## src/rtl/bus_interface_unit.sv

```systemverilog
// Bus interface unit: one byte/word request over an 8-bit strobed memory bus.
// Define BIU_TIMEOUT_EN to abort byte cycles after WAIT_MAX wait states.
module bus_interface_unit #(
  parameter int WAIT_MAX = 15
) (
  input  logic        clk,
  input  logic        rst_n,
  input  logic        req_valid,
  output logic        req_ready,
  input  logic [19:0] req_addr,
  input  logic        req_write,
  input  logic        req_word,
  input  logic [15:0] req_wdata,
  output logic        rsp_valid,
  output logic [15:0] rsp_rdata,
  output logic        rsp_error,
  output logic [19:0] mem_addr,
  output logic [7:0]  mem_wdata,
  input  logic [7:0]  mem_rdata,
  output logic        mem_ale,
  output logic        mem_rd_n,
  output logic        mem_wr_n,
  input  logic        mem_ready
);

  typedef enum logic [2:0] {
    IDLE, T1, T2, TW, T3, RESP
  } state_e;

  state_e      state_q, state_d;
  logic [19:0] addr_q, addr_d;
  logic [7:0]  whi_q, whi_d;
  logic [7:0]  mwd_q, mwd_d;
  logic        write_q, write_d;
  logic        word_q, word_d;
  logic        hi_q, hi_d;
  logic [15:0] rbuf_q, rbuf_d;
  logic [15:0] rdata_q, rdata_d;
  logic        strobe;
  logic        timeout;

  always_comb begin
    state_d = state_q;
    addr_d  = addr_q;
    whi_d   = whi_q;
    mwd_d   = mwd_q;
    write_d = write_q;
    word_d  = word_q;
    hi_d    = hi_q;
    rbuf_d  = rbuf_q;
    rdata_d = rdata_q;
    unique case (state_q)
      IDLE: begin
        if (req_valid) begin
          state_d = T1;
          addr_d  = req_addr;
          write_d = req_write;
          word_d  = req_word;
          whi_d   = req_wdata[15:8];
          mwd_d   = req_write ? req_wdata[7:0] : 8'h00;
          hi_d    = 1'b0;
          rbuf_d  = '0;
        end
      end
      T1: state_d = T2;
      T2, TW: begin
        if (mem_ready) begin
          state_d = T3;
          if (!write_q) begin
            if (hi_q) rbuf_d[15:8] = mem_rdata;
            else      rbuf_d[7:0]  = mem_rdata;
          end
        end else if (timeout) begin
          // abort skips any remaining byte
          state_d = RESP;
          rdata_d = '0;
        end else begin
          state_d = TW;
        end
      end
      T3: begin
        if (word_q && !hi_q) begin
          state_d = T1;
          hi_d    = 1'b1;
          addr_d  = addr_q + 20'd1;
          if (write_q) mwd_d = whi_q;
        end else begin
          state_d = RESP;
          rdata_d = rbuf_q;
        end
      end
      RESP: state_d = IDLE;
      default: state_d = IDLE;
    endcase
  end

  always_ff @(posedge clk or negedge rst_n) begin
    if (!rst_n) begin
      state_q <= IDLE;
      addr_q  <= '0;
      whi_q   <= '0;
      mwd_q   <= '0;
      write_q <= 1'b0;
      word_q  <= 1'b0;
      hi_q    <= 1'b0;
      rbuf_q  <= '0;
      rdata_q <= '0;
    end else begin
      state_q <= state_d;
      addr_q  <= addr_d;
      whi_q   <= whi_d;
      mwd_q   <= mwd_d;
      write_q <= write_d;
      word_q  <= word_d;
      hi_q    <= hi_d;
      rbuf_q  <= rbuf_d;
      rdata_q <= rdata_d;
    end
  end

`ifdef BIU_TIMEOUT_EN
  localparam logic [7:0] WaitLast = 8'(WAIT_MAX - 1);

  logic [7:0] wait_q, wait_d;
  logic       err_q, err_d;

  assign timeout = (state_q == TW) && !mem_ready &&
                   (wait_q == WaitLast);

  always_comb begin
    wait_d = wait_q;
    err_d  = err_q;
    if (state_q == T1) begin
      wait_d = '0;
      err_d  = 1'b0;
    end else if (state_q == TW) begin
      wait_d = wait_q + 8'd1;
    end
    if (timeout) err_d = 1'b1;
  end

  always_ff @(posedge clk or negedge rst_n) begin
    if (!rst_n) begin
      wait_q <= '0;
      err_q  <= 1'b0;
    end else begin
      wait_q <= wait_d;
      err_q  <= err_d;
    end
  end

  assign rsp_error = err_q && (state_q == RESP);
`else
  logic unused_wait_max;
  assign unused_wait_max = ^8'(WAIT_MAX);
  assign timeout   = 1'b0;
  assign rsp_error = 1'b0;
`endif

  assign strobe    = (state_q == T2) || (state_q == TW);
  assign req_ready = (state_q == IDLE);
  assign rsp_valid = (state_q == RESP);
  assign rsp_rdata = rdata_q;
  assign mem_addr  = addr_q;
  assign mem_wdata = mwd_q;
  assign mem_ale   = (state_q == T1);
  assign mem_rd_n  = !(strobe && !write_q);
  assign mem_wr_n  = !(strobe && write_q);

endmodule

```

## config.mk

```make
export PLATFORM = ihp-sg13g2
export DESIGN_NAME = bus_interface_unit
export DESIGN_NICKNAME = d
export VERILOG_FILES = /design/src/rtl/bus_interface_unit.sv
export SDC_FILE = /design/constraint.sdc
export NUM_CORES = 1
export LEC_CHECK = 0
export ABC_AREA = 1
export ABC_CLOCK_PERIOD_IN_PS = 2200
export BUFFER_PORTS_ARGS = -buffer_cell sg13g2_buf_2
export CAP_MARGIN = 20
export CORE_AREA = 18 18 97 177
export CTS_CLUSTER_SIZE = 6
export DETAILED_ROUTE_END_ITERATION = 8
export DIE_AREA = 0 0 115 195
export MAX_ROUTING_LAYER = Metal4
export PLACE_DENSITY = 0.8
export SLEW_MARGIN = 0
export SYNTH_ARGS = -nofsm -noshare
export SYNTH_HDL_FRONTEND = slang
export SYNTH_SLANG_ARGS = --single-unit
```

## constraint.sdc

```tcl
create_clock -name clk -period 2.2 [get_ports clk]
set_clock_uncertainty 0.05 [all_clocks]
set_input_delay 0.33 -clock clk [delete_from_list [all_inputs] [get_ports clk]]
set_output_delay 0.33 -clock clk [all_outputs]
set_load 0.01 [all_outputs]
```

## ihp-sg13g2_excerpts/config.mk

```make
# Excerpt of ihp-sg13g2/config.mk
# A value set with ?= is a default, which the design's own settings replace.
export DONT_USE_CELLS += \
sg13g2_lgcp_1 \
sg13g2_sighold \
sg13g2_slgcp_1 \
sg13g2_dfrbp_2
export IO_PLACER_V ?= Metal2
export IO_PLACER_H ?= Metal3
export MIN_ROUTING_LAYER    ?= Metal2
export MAX_ROUTING_LAYER    ?= Metal5
```

## ihp-sg13g2_excerpts/tech.lef

```lef
# Excerpt of ihp-sg13g2/lef/sg13g2_tech.lef
LAYER Metal1
  TYPE ROUTING ;
  DIRECTION HORIZONTAL ;
  PITCH 0.42 ;
  WIDTH 0.16 ;
END Metal1
LAYER Metal2
  TYPE ROUTING ;
  DIRECTION VERTICAL ;
  PITCH 0.48 ;
  WIDTH 0.20 ;
END Metal2
LAYER Metal3
  TYPE ROUTING ;
  DIRECTION HORIZONTAL ;
  PITCH 0.42 ;
  WIDTH 0.20 ;
END Metal3
LAYER Metal4
  TYPE ROUTING ;
  DIRECTION VERTICAL ;
  PITCH 0.48 ;
  WIDTH 0.20 ;
END Metal4
LAYER Metal5
  TYPE ROUTING ;
  DIRECTION HORIZONTAL ;
  PITCH 0.42 ;
  WIDTH 0.20 ;
END Metal5
# Excerpt of ihp-sg13g2/lef/sg13g2_stdcell.lef
SITE CoreSite
  CLASS CORE ;
  SIZE 0.48 BY 3.78 ;
END CoreSite
```

## ihp-sg13g2_excerpts/setRC.tcl

```tcl
# Excerpt of ihp-sg13g2/setRC.tcl
# kohm/um and pF/um, for estimates until the routed wires are extracted.
set_layer_rc -layer Metal2 -resistance 2.53519E-03 -capacitance 1.69121E-04
set_layer_rc -layer Metal3 -resistance 1.54329E-03 -capacitance 1.82832E-04
set_layer_rc -layer Metal4 -resistance 6.31424E-04 -capacitance 1.66454E-04
set_layer_rc -layer Metal5 -resistance 6.84051E-04 -capacitance 8.57431E-05
set_wire_rc -signal -resistance 2.07259E-03 -capacitance 1.73072E-04
set_wire_rc -clock -resistance 2.48603E-03 -capacitance 1.44812E-04
```

## ihp-sg13g2_excerpts/cells.lib

```liberty
/* An excerpt, not the whole library; the values are those that the flow read. Cells: for some kinds
   of gate, the type with the most instances after synthesis of run 1. It also covers part of the
   worst setup path after layout of run 1. Some of that path's arcs have their delay table, with
   only the index points near the path's slews and loads. Of an arc's conditions, only those that
   set its delay on the path are kept. Further tables are examples, with their first few index
   points only. Everything else is left out. */
/* ihp-sg13g2/lib/sg13g2_stdcell_typ_1p20V_25C.lib */
library (sg13g2_stdcell_typ_1p20V_25C) {
  delay_model : table_lookup;
  capacitive_load_unit (1,pf);
  leakage_power_unit : "1pW";
  time_unit : "1ns";
  voltage_unit : "1V";
  nom_temperature : 25;
  nom_voltage : 1.2;
  operating_conditions (sg13g2_stdcell_typ_1p20V_25C) {
    process : 1;
    temperature : 25;
    voltage : 1.2;
  }
  lu_table_template (TIMING_DELAY_7x7ds1) {
    variable_1 : input_net_transition;
    variable_2 : total_output_net_capacitance;
  }
  power_lut_template (passive_POWER_7x1ds1) {
    variable_1 : input_transition_time;
  }
  cell (sg13g2_dfrbpq_1) {
    area : 48.9888;
    cell_leakage_power : 510.516;
    pin (Q) {
      direction : "output";
      function : "IQ";
      timing () {
        related_pin : "CLK";
        timing_sense : non_unate;
        timing_type : rising_edge;
        cell_rise (TIMING_DELAY_7x7ds1) {
          index_1 ("0.0186, 0.0966");
          index_2 ("0.001, 0.0234");
          values ( \
            "0.156312, 0.221556", \
            "0.193883, 0.259702" \
          );
        }
      }
    }
    pin (CLK) {
      direction : "input";
      capacitance : 0.00276968;
      internal_power () {
        rise_power (passive_POWER_7x1ds1) {
          index_1 ("0.0186, 0.0966");
          values ( \
            "0.0110468, 0.0106605" \
          );
        }
      }
    }
    pin (D) {
      direction : "input";
      capacitance : 0.00141962;
    }
    pin (RESET_B) {
      direction : "input";
      capacitance : 0.00508666;
    }
    ff (IQ,IQN) {
      clear : "RESET_B'";
      clocked_on : "CLK";
      next_state : "D";
    }
  }
  cell (sg13g2_nand2_1) {
    area : 7.2576;
    cell_leakage_power : 81.2456;
    pin (Y) {
      direction : "output";
      function : "!(A*B)";
    }
    pin (A) {
      direction : "input";
      capacitance : 0.00288593;
    }
    pin (B) {
      direction : "input";
      capacitance : 0.00297812;
    }
  }
  cell (sg13g2_nand4_1) {
    area : 10.8864;
    pin (Y) {
      direction : "output";
      function : "!(A*B*C*D)";
      timing () {
        related_pin : "A";
        timing_sense : negative_unate;
        timing_type : combinational;
        cell_fall (TIMING_DELAY_7x7ds1) {
          index_1 ("0.0186, 0.0966, 0.174, 0.3294");
          index_2 ("0.001, 0.0234");
          values ( \
            "0.0571422, 0.23621", \
            "0.0832838, 0.269501", \
            "0.101703, 0.302745", \
            "0.128065, 0.362824" \
          );
        }
      }
    }
    pin (A) {
      direction : "input";
      capacitance : 0.00287103;
    }
    pin (B) {
      direction : "input";
      capacitance : 0.00301034;
    }
    pin (C) {
      direction : "input";
      capacitance : 0.00302907;
    }
    pin (D) {
      direction : "input";
      capacitance : 0.00299934;
    }
  }
  cell (sg13g2_nor3_2) {
    area : 16.3296;
    pin (Y) {
      direction : "output";
      function : "!(A+B+C)";
      timing () {
        related_pin : "C";
        timing_sense : negative_unate;
        timing_type : combinational;
        cell_rise (TIMING_DELAY_7x7ds1) {
          index_1 ("0.0186, 0.0966, 0.174, 0.3294, 0.6408");
          index_2 ("0.001, 0.0468");
          values ( \
            "0.0462979, 0.253526", \
            "0.0695274, 0.282839", \
            "0.0837911, 0.313448", \
            "0.103388, 0.372808", \
            "0.131708, 0.469908" \
          );
        }
      }
    }
    pin (A) {
      direction : "input";
      capacitance : 0.00575969;
    }
    pin (B) {
      direction : "input";
      capacitance : 0.0057518;
    }
    pin (C) {
      direction : "input";
      capacitance : 0.00557185;
    }
  }
  cell (sg13g2_o21ai_1) {
    area : 9.072;
    cell_leakage_power : 126.64;
    pin (Y) {
      direction : "output";
      function : "!((A1+A2)*B1)";
      timing () {
        related_pin : "A2";
        timing_sense : negative_unate;
        timing_type : combinational;
        cell_rise (TIMING_DELAY_7x7ds1) {
          index_1 ("0.0186, 0.0966");
          index_2 ("0.001, 0.0234");
          values ( \
            "0.0584838, 0.216364", \
            "0.0878974, 0.251992" \
          );
        }
      }
    }
    pin (A1) {
      direction : "input";
      capacitance : 0.00337155;
    }
    pin (A2) {
      direction : "input";
      capacitance : 0.0033406;
    }
    pin (B1) {
      direction : "input";
      capacitance : 0.00320963;
    }
  }
  cell (sg13g2_xor2_1) {
    area : 14.5152;
    pin (X) {
      direction : "output";
      function : "(A^B)";
      timing () {
        related_pin : "B";
        timing_sense : positive_unate;
        timing_type : combinational;
        when : "!A";
        cell_rise (TIMING_DELAY_7x7ds1) {
          index_1 ("0.174, 0.3294");
          index_2 ("0.001, 0.0234, 0.039");
          values ( \
            "0.127468, 0.258204, 0.347816", \
            "0.158904, 0.289961, 0.379787" \
          );
        }
      }
    }
    pin (A) {
      direction : "input";
      capacitance : 0.00574527;
    }
    pin (B) {
      direction : "input";
      capacitance : 0.00513561;
    }
  }
}
```

# The excerpt's cells in the synthesized netlist of run 1
[synth_cell_usage]
columns = ["lib_cell", "n", "total_area_um2"]
rows = [
  ["dfrbpq_1", 74, 3625.2],
  ["o21ai_1", 60, 544.3],
  ["nand2_1", 60, 435.5],
  ["nor3_2", 4, 65.3],
  ["nand4_1", 3, 32.7],
  ["xor2_1", 1, 14.5],
  ["types not in the excerpt (18)", 198, 1631.0],
  ["all cells", 400, 6348.4],
]

# Slew, load and delay along the final worst setup path of run 1
# Extracted parasitics: loads include the wires, and delays are computed at the effective capacitance, not at the whole load.
[layout_launch]
kind = "reg2reg"
launch_clk_at_ns = 0.2870
[layout_path_arcs]
columns = ["lib_cell", "arc", "edge_in_out", "wire_delay_in_ns", "input_slew_ns", "fanout", "load_cap_pF", "cell_delay_ns", "out_arrival_ns"]
rows = [
  ["dfrbpq_1", "CLK to Q", "rise to rise", 0.0000, 0.0267, 3, 0.0177, 0.2088, 0.4958],
  ["nand2_2", "B to Y", "rise to fall", 0.0002, 0.0797, 3, 0.0149, 0.0855, 0.5816],
  ["nor3_2", "C to Y", "fall to rise", 0.0001, 0.0614, 4, 0.0150, 0.1232, 0.7049],
  ["nand4_1", "A to Y", "rise to fall", 0.0002, 0.1286, 3, 0.0163, 0.2218, 0.9269],
  ["nor3_2", "C to Y", "fall to rise", 0.0002, 0.2138, 3, 0.0118, 0.1451, 1.0722],
  ["nand4_1", "A to Y", "rise to fall", 0.0001, 0.1306, 2, 0.0090, 0.1598, 1.2321],
  ["nor3_2", "C to Y", "fall to rise", 0.0000, 0.1466, 4, 0.0171, 0.1574, 1.3896],
  ["nand3_1", "A to Y", "rise to fall", 0.0001, 0.1509, 4, 0.0222, 0.2330, 1.6227],
  ["nor3_2", "C to Y", "fall to rise", 0.0003, 0.2163, 4, 0.0198, 0.1875, 1.8106],
  ["xor2_1", "B to X", "rise to rise", 0.0002, 0.1754, 1, 0.0040, 0.1454, 1.9562],
  ["nor2_1", "B to Y", "rise to fall", 0.0000, 0.0675, 1, 0.0081, 0.0566, 2.0128],
  ["o21ai_1", "A2 to Y", "fall to rise", 0.0001, 0.0631, 1, 0.0023, 0.0849, 2.0978],
]
[layout_capture]
t_arrival_ns = 2.0978
required_time_ns = 2.3125
setup_slack_ns = 0.2146

==> results of run 1 <==
[area by class of cell]
| cell class | count | area, µm² |
|---|---|---|
| clock buffers | 17 | 749 |
| clock inverters | 6 | 32.7 |
| fillers | 601 | 4050 |
| inverters | 54 | 298 |
| multi-input cells | 251 | 2260 |
| flip-flops and latches | 74 | 3630 |
| tie cells | 1 | 7.26 |
| repair buffers | 138 | 1180 |
[cell usage after synthesis]
library cell / n / share of area (%)
a21o_1: 16 / 3.2
a21oi_1: 39 / 5.6
a22oi_1: 5 / 0.85
and2_1: 3 / 0.43
buf_1: 18 / 2.1
buf_4: 2 / 0.46
dfrbpq_1: 74 / 57
inv_1: 52 / 4.5
inv_2: 2 / 0.23
mux2_1: 2 / 0.57
nand2_1: 60 / 6.9
nand2_2: 1 / 0.17
nand2b_1: 5 / 0.71
nand3_1: 3 / 0.43
nand4_1: 3 / 0.51
nor2_1: 33 / 3.8
nor2b_1: 9 / 1.3
nor3_1: 2 / 0.29
nor3_2: 4 / 1.0
nor4_1: 1 / 0.17
o21ai_1: 60 / 8.6
tielo: 1 / 0.11
xnor2_1: 4 / 0.91
xor2_1: 1 / 0.23
[power groups by stage]
stage / Combinational, mW / Clock [mW] / Sequential, mW
finish: 1.56 / 1.54 / 2.81
detailed placement: 1.55 / 0 / 2.83
global placement: 1.50 / 0 / 2.81
floorplan: 0.854 / 0 / 2.85
global route: 1.74 / 1.61 / 2.85
CTS: 1.57 / 1.55 / 2.82
[how the worst max path moves through the flow]
stage	startpoint	end	depth (start not counted)
6_report	mem_addr[1]$_DFFE_PN0P_	mem_addr[18]$_DFFE_PN0P_	11
3_3_place_gp	mem_addr[1]$_DFFE_PN0P_	mem_addr[19]$_DFFE_PN0P_	13
2_1_floorplan	mem_addr[1]$_DFFE_PN0P_	mem_addr[19]$_DFFE_PN0P_	13
3_5_place_dp	mem_addr[1]$_DFFE_PN0P_	mem_addr[18]$_DFFE_PN0P_	11
4_1_cts	mem_addr[1]$_DFFE_PN0P_	mem_addr[18]$_DFFE_PN0P_	11
5_1_grt	mem_addr[1]$_DFFE_PN0P_	mem_addr[18]$_DFFE_PN0P_	11
[flip-flops by register name, indices dropped and copies added (netlist names)]
register and count:
mem_addr 20, rbuf_q 16, rsp_rdata 16, mem_wdata 8, whi_q 8, state_q 3, hi_q 1, word_q 1
write_q 1
[cell families (layout without fill, tap and decap cells)]
family	Yosys count	after routing	share of synthesized area [%]
simple gates	124	124	15.7
compound gates	120	120	18.2
flops	74	74	57.1
buf+inv	74	215	7.20
xor+xnor	5	5	1.14
mux	2	2	0.572
other cells	1	1	0.114
[metal layers]
metal | vias up | wire length, µm
Metal2 | 1423 | 7650
Metal3 | 93 | 5360
Metal5 | - | 0
Metal4 | 0 | 603
Metal1 | 1642 | -
[stage by stage]
stage               total power [mW]  instances  area [µm²]  worst slack, ns
finish                          5.91        541        8150            0.215
global route                    6.20        541        8150           0.0253
CTS                             5.94        541        8150            0.227
detailed placement              4.37        518        7370            0.238
global placement                4.30        518        7370            0.334
floorplan                       3.70        400        6350            0.403
[critical path: stages (launching register included)]
cell and delay, ns:
dfrbpq_1 0.21, nand2_2 0.09, nor3_2 0.12, nand4_1 0.22
nor3_2 0.15, nand4_1 0.16, nor3_2 0.16, nand3_1 0.23
nor3_2 0.19, xor2_1 0.15, nor2_1 0.06, o21ai_1 0.08
==> impl_metrics.csv, run 1 <==
group,metric,value,unit
grt,antenna_found_initial,0,
worst_setup_path,worstRegToRegCells,11,
sta,min_period,1.99,ns
grt,grtUsageTotal,11.7,%
power_and_ir_drop,power_frac_comb,26.3,%
power_and_ir_drop,seqPwrFrac,47.6,%
sta,fmax,504,MHz
clock_network,htreeDepth,4,
power_and_ir_drop,p_int,4.31,mW
grt,grt_max_degree,17,
clock_network,cts_tree,"built",
sta,final-max-slew-violation-count,0,
die,start_util,52.0,%
power_and_ir_drop,powerDensity,725,nW/µm²
place,gp_congestion,0.662,
clock_network,clockBufferDepth,2,
die,nWellTaps,0,
logic_synthesis,ys_types,24,
worst_setup_path,crit_type,"register to register",
grt,busiest_layer,"Metal2",
finish,fin_util,66.8,%
grt,grt_use_metal2,23.0,%
logic_synthesis,syn_area_per_cell,15.9,µm²
logic_synthesis,synth.net_count,450,
worst_setup_path,worstPathRequired,2.31,ns
grt,grt_use_metal4,0.139,%
logic_synthesis,ys_seq_area_share,57.1,%
finish,syn_to_final_growth,28.4,%
finish,final_nets,587,
sta,drv_fanout,1,
min_path,hold_path.class,"input pin to register",
run_status,violations,"fanout limit",
worst_setup_path,critPathArrivalTime,2.10,ns
grt,grt.overflow.total,0,
worst_setup_path,cp-start-kind,"register",
power_and_ir_drop,p_switching,1.60,mW
grt,first_global_vias,3183,
sta,tns,0,ns
die,core,12200,µm²
place,numPortBuffers,98,
run_status,outcome,"finished with violations",
die,die_area,22400,µm²
drt,dr.pass1.iters,4,
logic_synthesis,ys_ff_latch,74,
finish,antennaDiodeCount,0,
worst_setup_path,path_max_fanout,4,
sta,holdWs,0.169,ns
sta,rsz0062_at_grt,"false",
clock_network,clkSinkCount,74,
sta,hold_viol,0,
clock_network,clk_latency,0.29,ns
power_and_ir_drop,static-leakage-power,310,nW
clock_network,hold_buffers,0,
sta,worst_pin_slew,0.318,ns
clock_network,cts_buffers,17,
grt,grt_pass1_wl,21000,µm
sta,period_share,90.2,%
die,die_w,115,µm
logic_synthesis,yosys_warnings,1,
clock_network,ctsResizeCount,0,
clock_network,cts-root-buf,"buf_8",
min_path,whs_endpoint,"whi_q[3]$_DFFE_PN0P_",
grt,metal3_usage,11.8,%
clock_network,cts_setup_buffers,0,
drt,drt-initial-drc-count,205,
finish,final_cell_mix,"buf_2 (98), dfrbpq_1 (74), nand2_1 (60), o21ai_1 (60), inv_1 (58)",
worst_setup_path,worstSetupEndpointType,"register",
drt,ant_nets,0,
min_path,holdPathStages,3,
clock_network,clk_pin_slew,0.03,ns
power_and_ir_drop,peakVddDrop,5.37,mV
power_and_ir_drop,power.share.switching,27.1,%
finish,drive_gt1_share,22.6,%
min_path,hold_start,"req_wdata[11]",
logic_synthesis,synth_cells,400,
drt,via_per_inst,5.84,
die,rows,41,
worst_setup_path,reg2reg_from,"mem_addr[1]$_DFFE_PN0P_",
die,boundaryPins,100,
worst_setup_path,reg2reg_slack,0.21,ns
drt,routed_wl,13600,µm
die,die_y,195,µm
finish,layout_commonest_cell,"buf_2",
power_and_ir_drop,clkPwrFrac,26.0,%
logic_synthesis,synth_area,6350,µm²
sta,setup_viol,0,
drt,via_count,3158,
sta,slew_headroom,87.3,%
place,dp_hpwl,11000,µm
worst_setup_path,worst_r2r_endpoint,"mem_addr[18]$_DFFE_PN0P_",
job,max_cap_violations,0,
drt,wl_per_cell,25.2,µm
drt,drc_errors,0,
(Power assumes the default switching activity.)
==> inputs of run 2 (changes only) <==
--- a/config.mk
+++ b/config.mk
@@ -6,15 +6,17 @@
 export NUM_CORES = 1
 export LEC_CHECK = 0
 export ABC_AREA = 1
-export ABC_CLOCK_PERIOD_IN_PS = 2200
+export ABC_CLOCK_PERIOD_IN_PS = 1900
 export BUFFER_PORTS_ARGS = -buffer_cell sg13g2_buf_2
 export CAP_MARGIN = 20
-export CORE_AREA = 18 18 97 177
+export CELL_PAD_IN_SITES_DETAIL_PLACEMENT = 1
+export CELL_PAD_IN_SITES_GLOBAL_PLACEMENT = 1
+export CORE_AREA = 18 18 107 198
 export CTS_CLUSTER_SIZE = 6
 export DETAILED_ROUTE_END_ITERATION = 8
-export DIE_AREA = 0 0 115 195
+export DIE_AREA = 0 0 125 216
 export MAX_ROUTING_LAYER = Metal4
-export PLACE_DENSITY = 0.8
+export PLACE_DENSITY_LB_ADDON = 0.1
 export SLEW_MARGIN = 0
 export SYNTH_ARGS = -nofsm -noshare
 export SYNTH_HDL_FRONTEND = slang
==> constraint.sdc (replaced) <==
create_clock -name clk -period 1.9 [get_ports clk]
set_clock_uncertainty 0.05 [all_clocks]
set_input_delay 0.285 -clock clk [delete_from_list [all_inputs] [get_ports clk]]
set_output_delay 0.285 -clock clk [all_outputs]
set_load 0.01 [all_outputs]
==> run 2 against run 1 <==
The run still ends with fanout limit unresolved; combinational power increased by 15%; first-iteration DRC count decreased by 46%; critical path depth increased by 2; cell count increased by 2.2%; final area increased by 1.2%; global-route usage decreased by 1.5 points; sequential cell count unchanged.
==> impl_metrics.csv, run 2 (same netlist as run 1, synthesis figures left out) <==
group,metric,value,unit
die,rows,47,
finish,syn_to_final_growth,29.9,%
drt,drt-initial-drc-count,110,
run_status,outcome,"finished with violations",
power_and_ir_drop,powerDensity,830,nW/µm²
power_and_ir_drop,p_switching,1.83,mW
drt,routed_wl,13900,µm
sta,slew_headroom,89.5,%
clock_network,clkSinkCount,74,
grt,grt_max_degree,17,
worst_setup_path,worstRegToRegCells,13,
die,core,15700,µm²
power_and_ir_drop,peakVddDrop,5.03,mV
finish,layout_commonest_cell,"buf_2",
sta,fmax,566,MHz
clock_network,clk_latency,0.30,ns
min_path,holdPathStages,3,
power_and_ir_drop,power_frac_comb,26.3,%
grt,first_global_vias,3344,
job,max_cap_violations,0,
power_and_ir_drop,p_int,5.01,mW
finish,final_nets,599,
clock_network,cts-root-buf,"buf_8",
grt,antenna_found_initial,0,
place,numPortBuffers,98,
sta,hold_viol,0,
finish,drive_gt1_share,23.0,%
clock_network,cts_tree,"built",
power_and_ir_drop,power.share.switching,26.7,%
drt,ant_nets,0,
worst_setup_path,reg2reg_slack,0.13,ns
worst_setup_path,cp-start-kind,"register",
clock_network,cts_buffers,17,
die,start_util,40.5,%
min_path,hold_path.class,"input pin to register",
worst_setup_path,crit_type,"register to register",
worst_setup_path,worst_r2r_endpoint,"mem_addr[19]$_DFFE_PN0P_",
sta,holdWs,0.118,ns
drt,dr.pass1.iters,4,
sta,min_period,1.77,ns
clock_network,clk_pin_slew,0.03,ns
drt,via_per_inst,5.51,
sta,drv_fanout,1,
grt,grt_pass1_wl,21900,µm
grt,grtUsageTotal,10.2,%
worst_setup_path,reg2reg_from,"mem_addr[0]$_DFFE_PN0P_",
die,die_area,27000,µm²
min_path,hold_start,"req_wdata[9]",
power_and_ir_drop,clkPwrFrac,26.3,%
drt,wl_per_cell,25.1,µm
clock_network,hold_buffers,0,
finish,antennaDiodeCount,0,
grt,grt.overflow.total,0,
finish,largest_reg_flops,20,
die,boundaryPins,100,
finish,fin_util,52.6,%
worst_setup_path,worstPathRequired,2.03,ns
die,die_y,216,µm
power_and_ir_drop,static-leakage-power,463,nW
sta,rsz0062_at_grt,"true",
place,gp_congestion,0.646,
sta,final-max-slew-violation-count,0,
die,nWellTaps,0,
min_path,whs_endpoint,"whi_q[1]$_DFFE_PN0P_",
finish,final_cell_mix,"buf_2 (101), dfrbpq_1 (72), nand2_1 (60), o21ai_1 (60), inv_1 (58)",
worst_setup_path,critPathArrivalTime,1.90,ns
drt,via_count,3049,
run_status,violations,"fanout limit",
worst_setup_path,path_max_fanout,4,
place,dp_hpwl,10900,µm
sta,setup_viol,0,
power_and_ir_drop,seqPwrFrac,47.4,%
sta,period_share,93.0,%
die,die_w,125,µm
clock_network,clockBufferDepth,2,
drt,drc_errors,0,
sta,worst_pin_slew,0.262,ns
clock_network,htreeDepth,4,
worst_setup_path,worstSetupEndpointType,"register",
[run 2: layout make-up]
type / instances / area (µm²)
Inverter: 54 / 298
Fill cell: 1099 / 7440
Clock inverter: 6 / 32.7
Clock buffer: 17 / 749
Timing Repair Buffer: 150 / 1270
Multi-Input combinational cell: 251 / 2260
Sequential cell: 74 / 3630
Tie cell: 1 / 7.26
[run 2: power by group through the flow]
stage	clock network (mW)	registers (mW)	logic (mW)
after global routing	1.90	3.30	2.05
after CTS	1.83	3.25	1.83
after global placement	0	3.25	1.78
after floorplan	0	3.30	0.989
after detailed placement	0	3.26	1.82
final	1.80	3.25	1.80
[run 2: routing by layer]
layer	vias to the layer above	routed length, µm	share of wire [%]	GRT usage (%)
Metal4	0	82	0.59	0
Metal2	1374	7290	53	18.0
Metal3	14	6490	47	11.9
Metal5	-	0	0	-
Metal1	1661	-	-	-
[run 2: worst max-delay path by stage]
stage | start | end | depth (start not counted) | slack [ns]
3_5_place_dp | mem_addr[1]$_DFFE_PN0P_ | mem_addr[18]$_DFFE_PN0P_ | 11 | -0.02
4_1_cts | mem_addr[1]$_DFFE_PN0P_ | mem_addr[19]$_DFFE_PN0P_ | 13 | 0.03
5_1_grt | mem_addr[0]$_DFFE_PN0P_ | mem_addr[19]$_DFFE_PN0P_ | 13 | -0.07
6_report | mem_addr[0]$_DFFE_PN0P_ | mem_addr[19]$_DFFE_PN0P_ | 13 | 0.13
3_3_place_gp | mem_addr[1]$_DFFE_PN0P_ | mem_addr[19]$_DFFE_PN0P_ | 13 | 0.11
2_1_floorplan | mem_addr[1]$_DFFE_PN0P_ | mem_addr[19]$_DFFE_PN0P_ | 13 | 0.10
[run 2: what timing repair did]
| action | in CTS | in global routing |
|---|---|---|
| gates cloned | 0 | 0 |
| resized for setup | 0 | 2 |
| setup endpoints to repair | 3 | 4 |
| pin swaps | 3 | 9 |
| setup buffers | 3 | 4 |
[run 2: worst max-delay path, cell delays in order, from the launching register on]
cell and delay, ns:
dfrbpq_2 0.20, nand2_2 0.07, nor3_2 0.10, nand4_1 0.17, nor3_2 0.15, nand4_1 0.20, nor3_2 0.11, nand3_1 0.15
nor3_2 0.17, nand2_1 0.09, nand2_1 0.04, nand3_1 0.07, nand2_1 0.04, nand2_1 0.04
[run 2: metrics by stage]
step	area, µm²	power (mW)	setup slack, ns	std cells	TNS, ns
floorplan	6350	4.29	0.103	400	0
global placement	7410	5.03	0.115	523	0
detailed placement	7410	5.08	-0.0244	523	-0.0442
CTS	8210	6.91	0.0322	549	0
global route	8250	7.25	-0.0739	553	-0.171
finish	8250	6.85	0.133	553	0
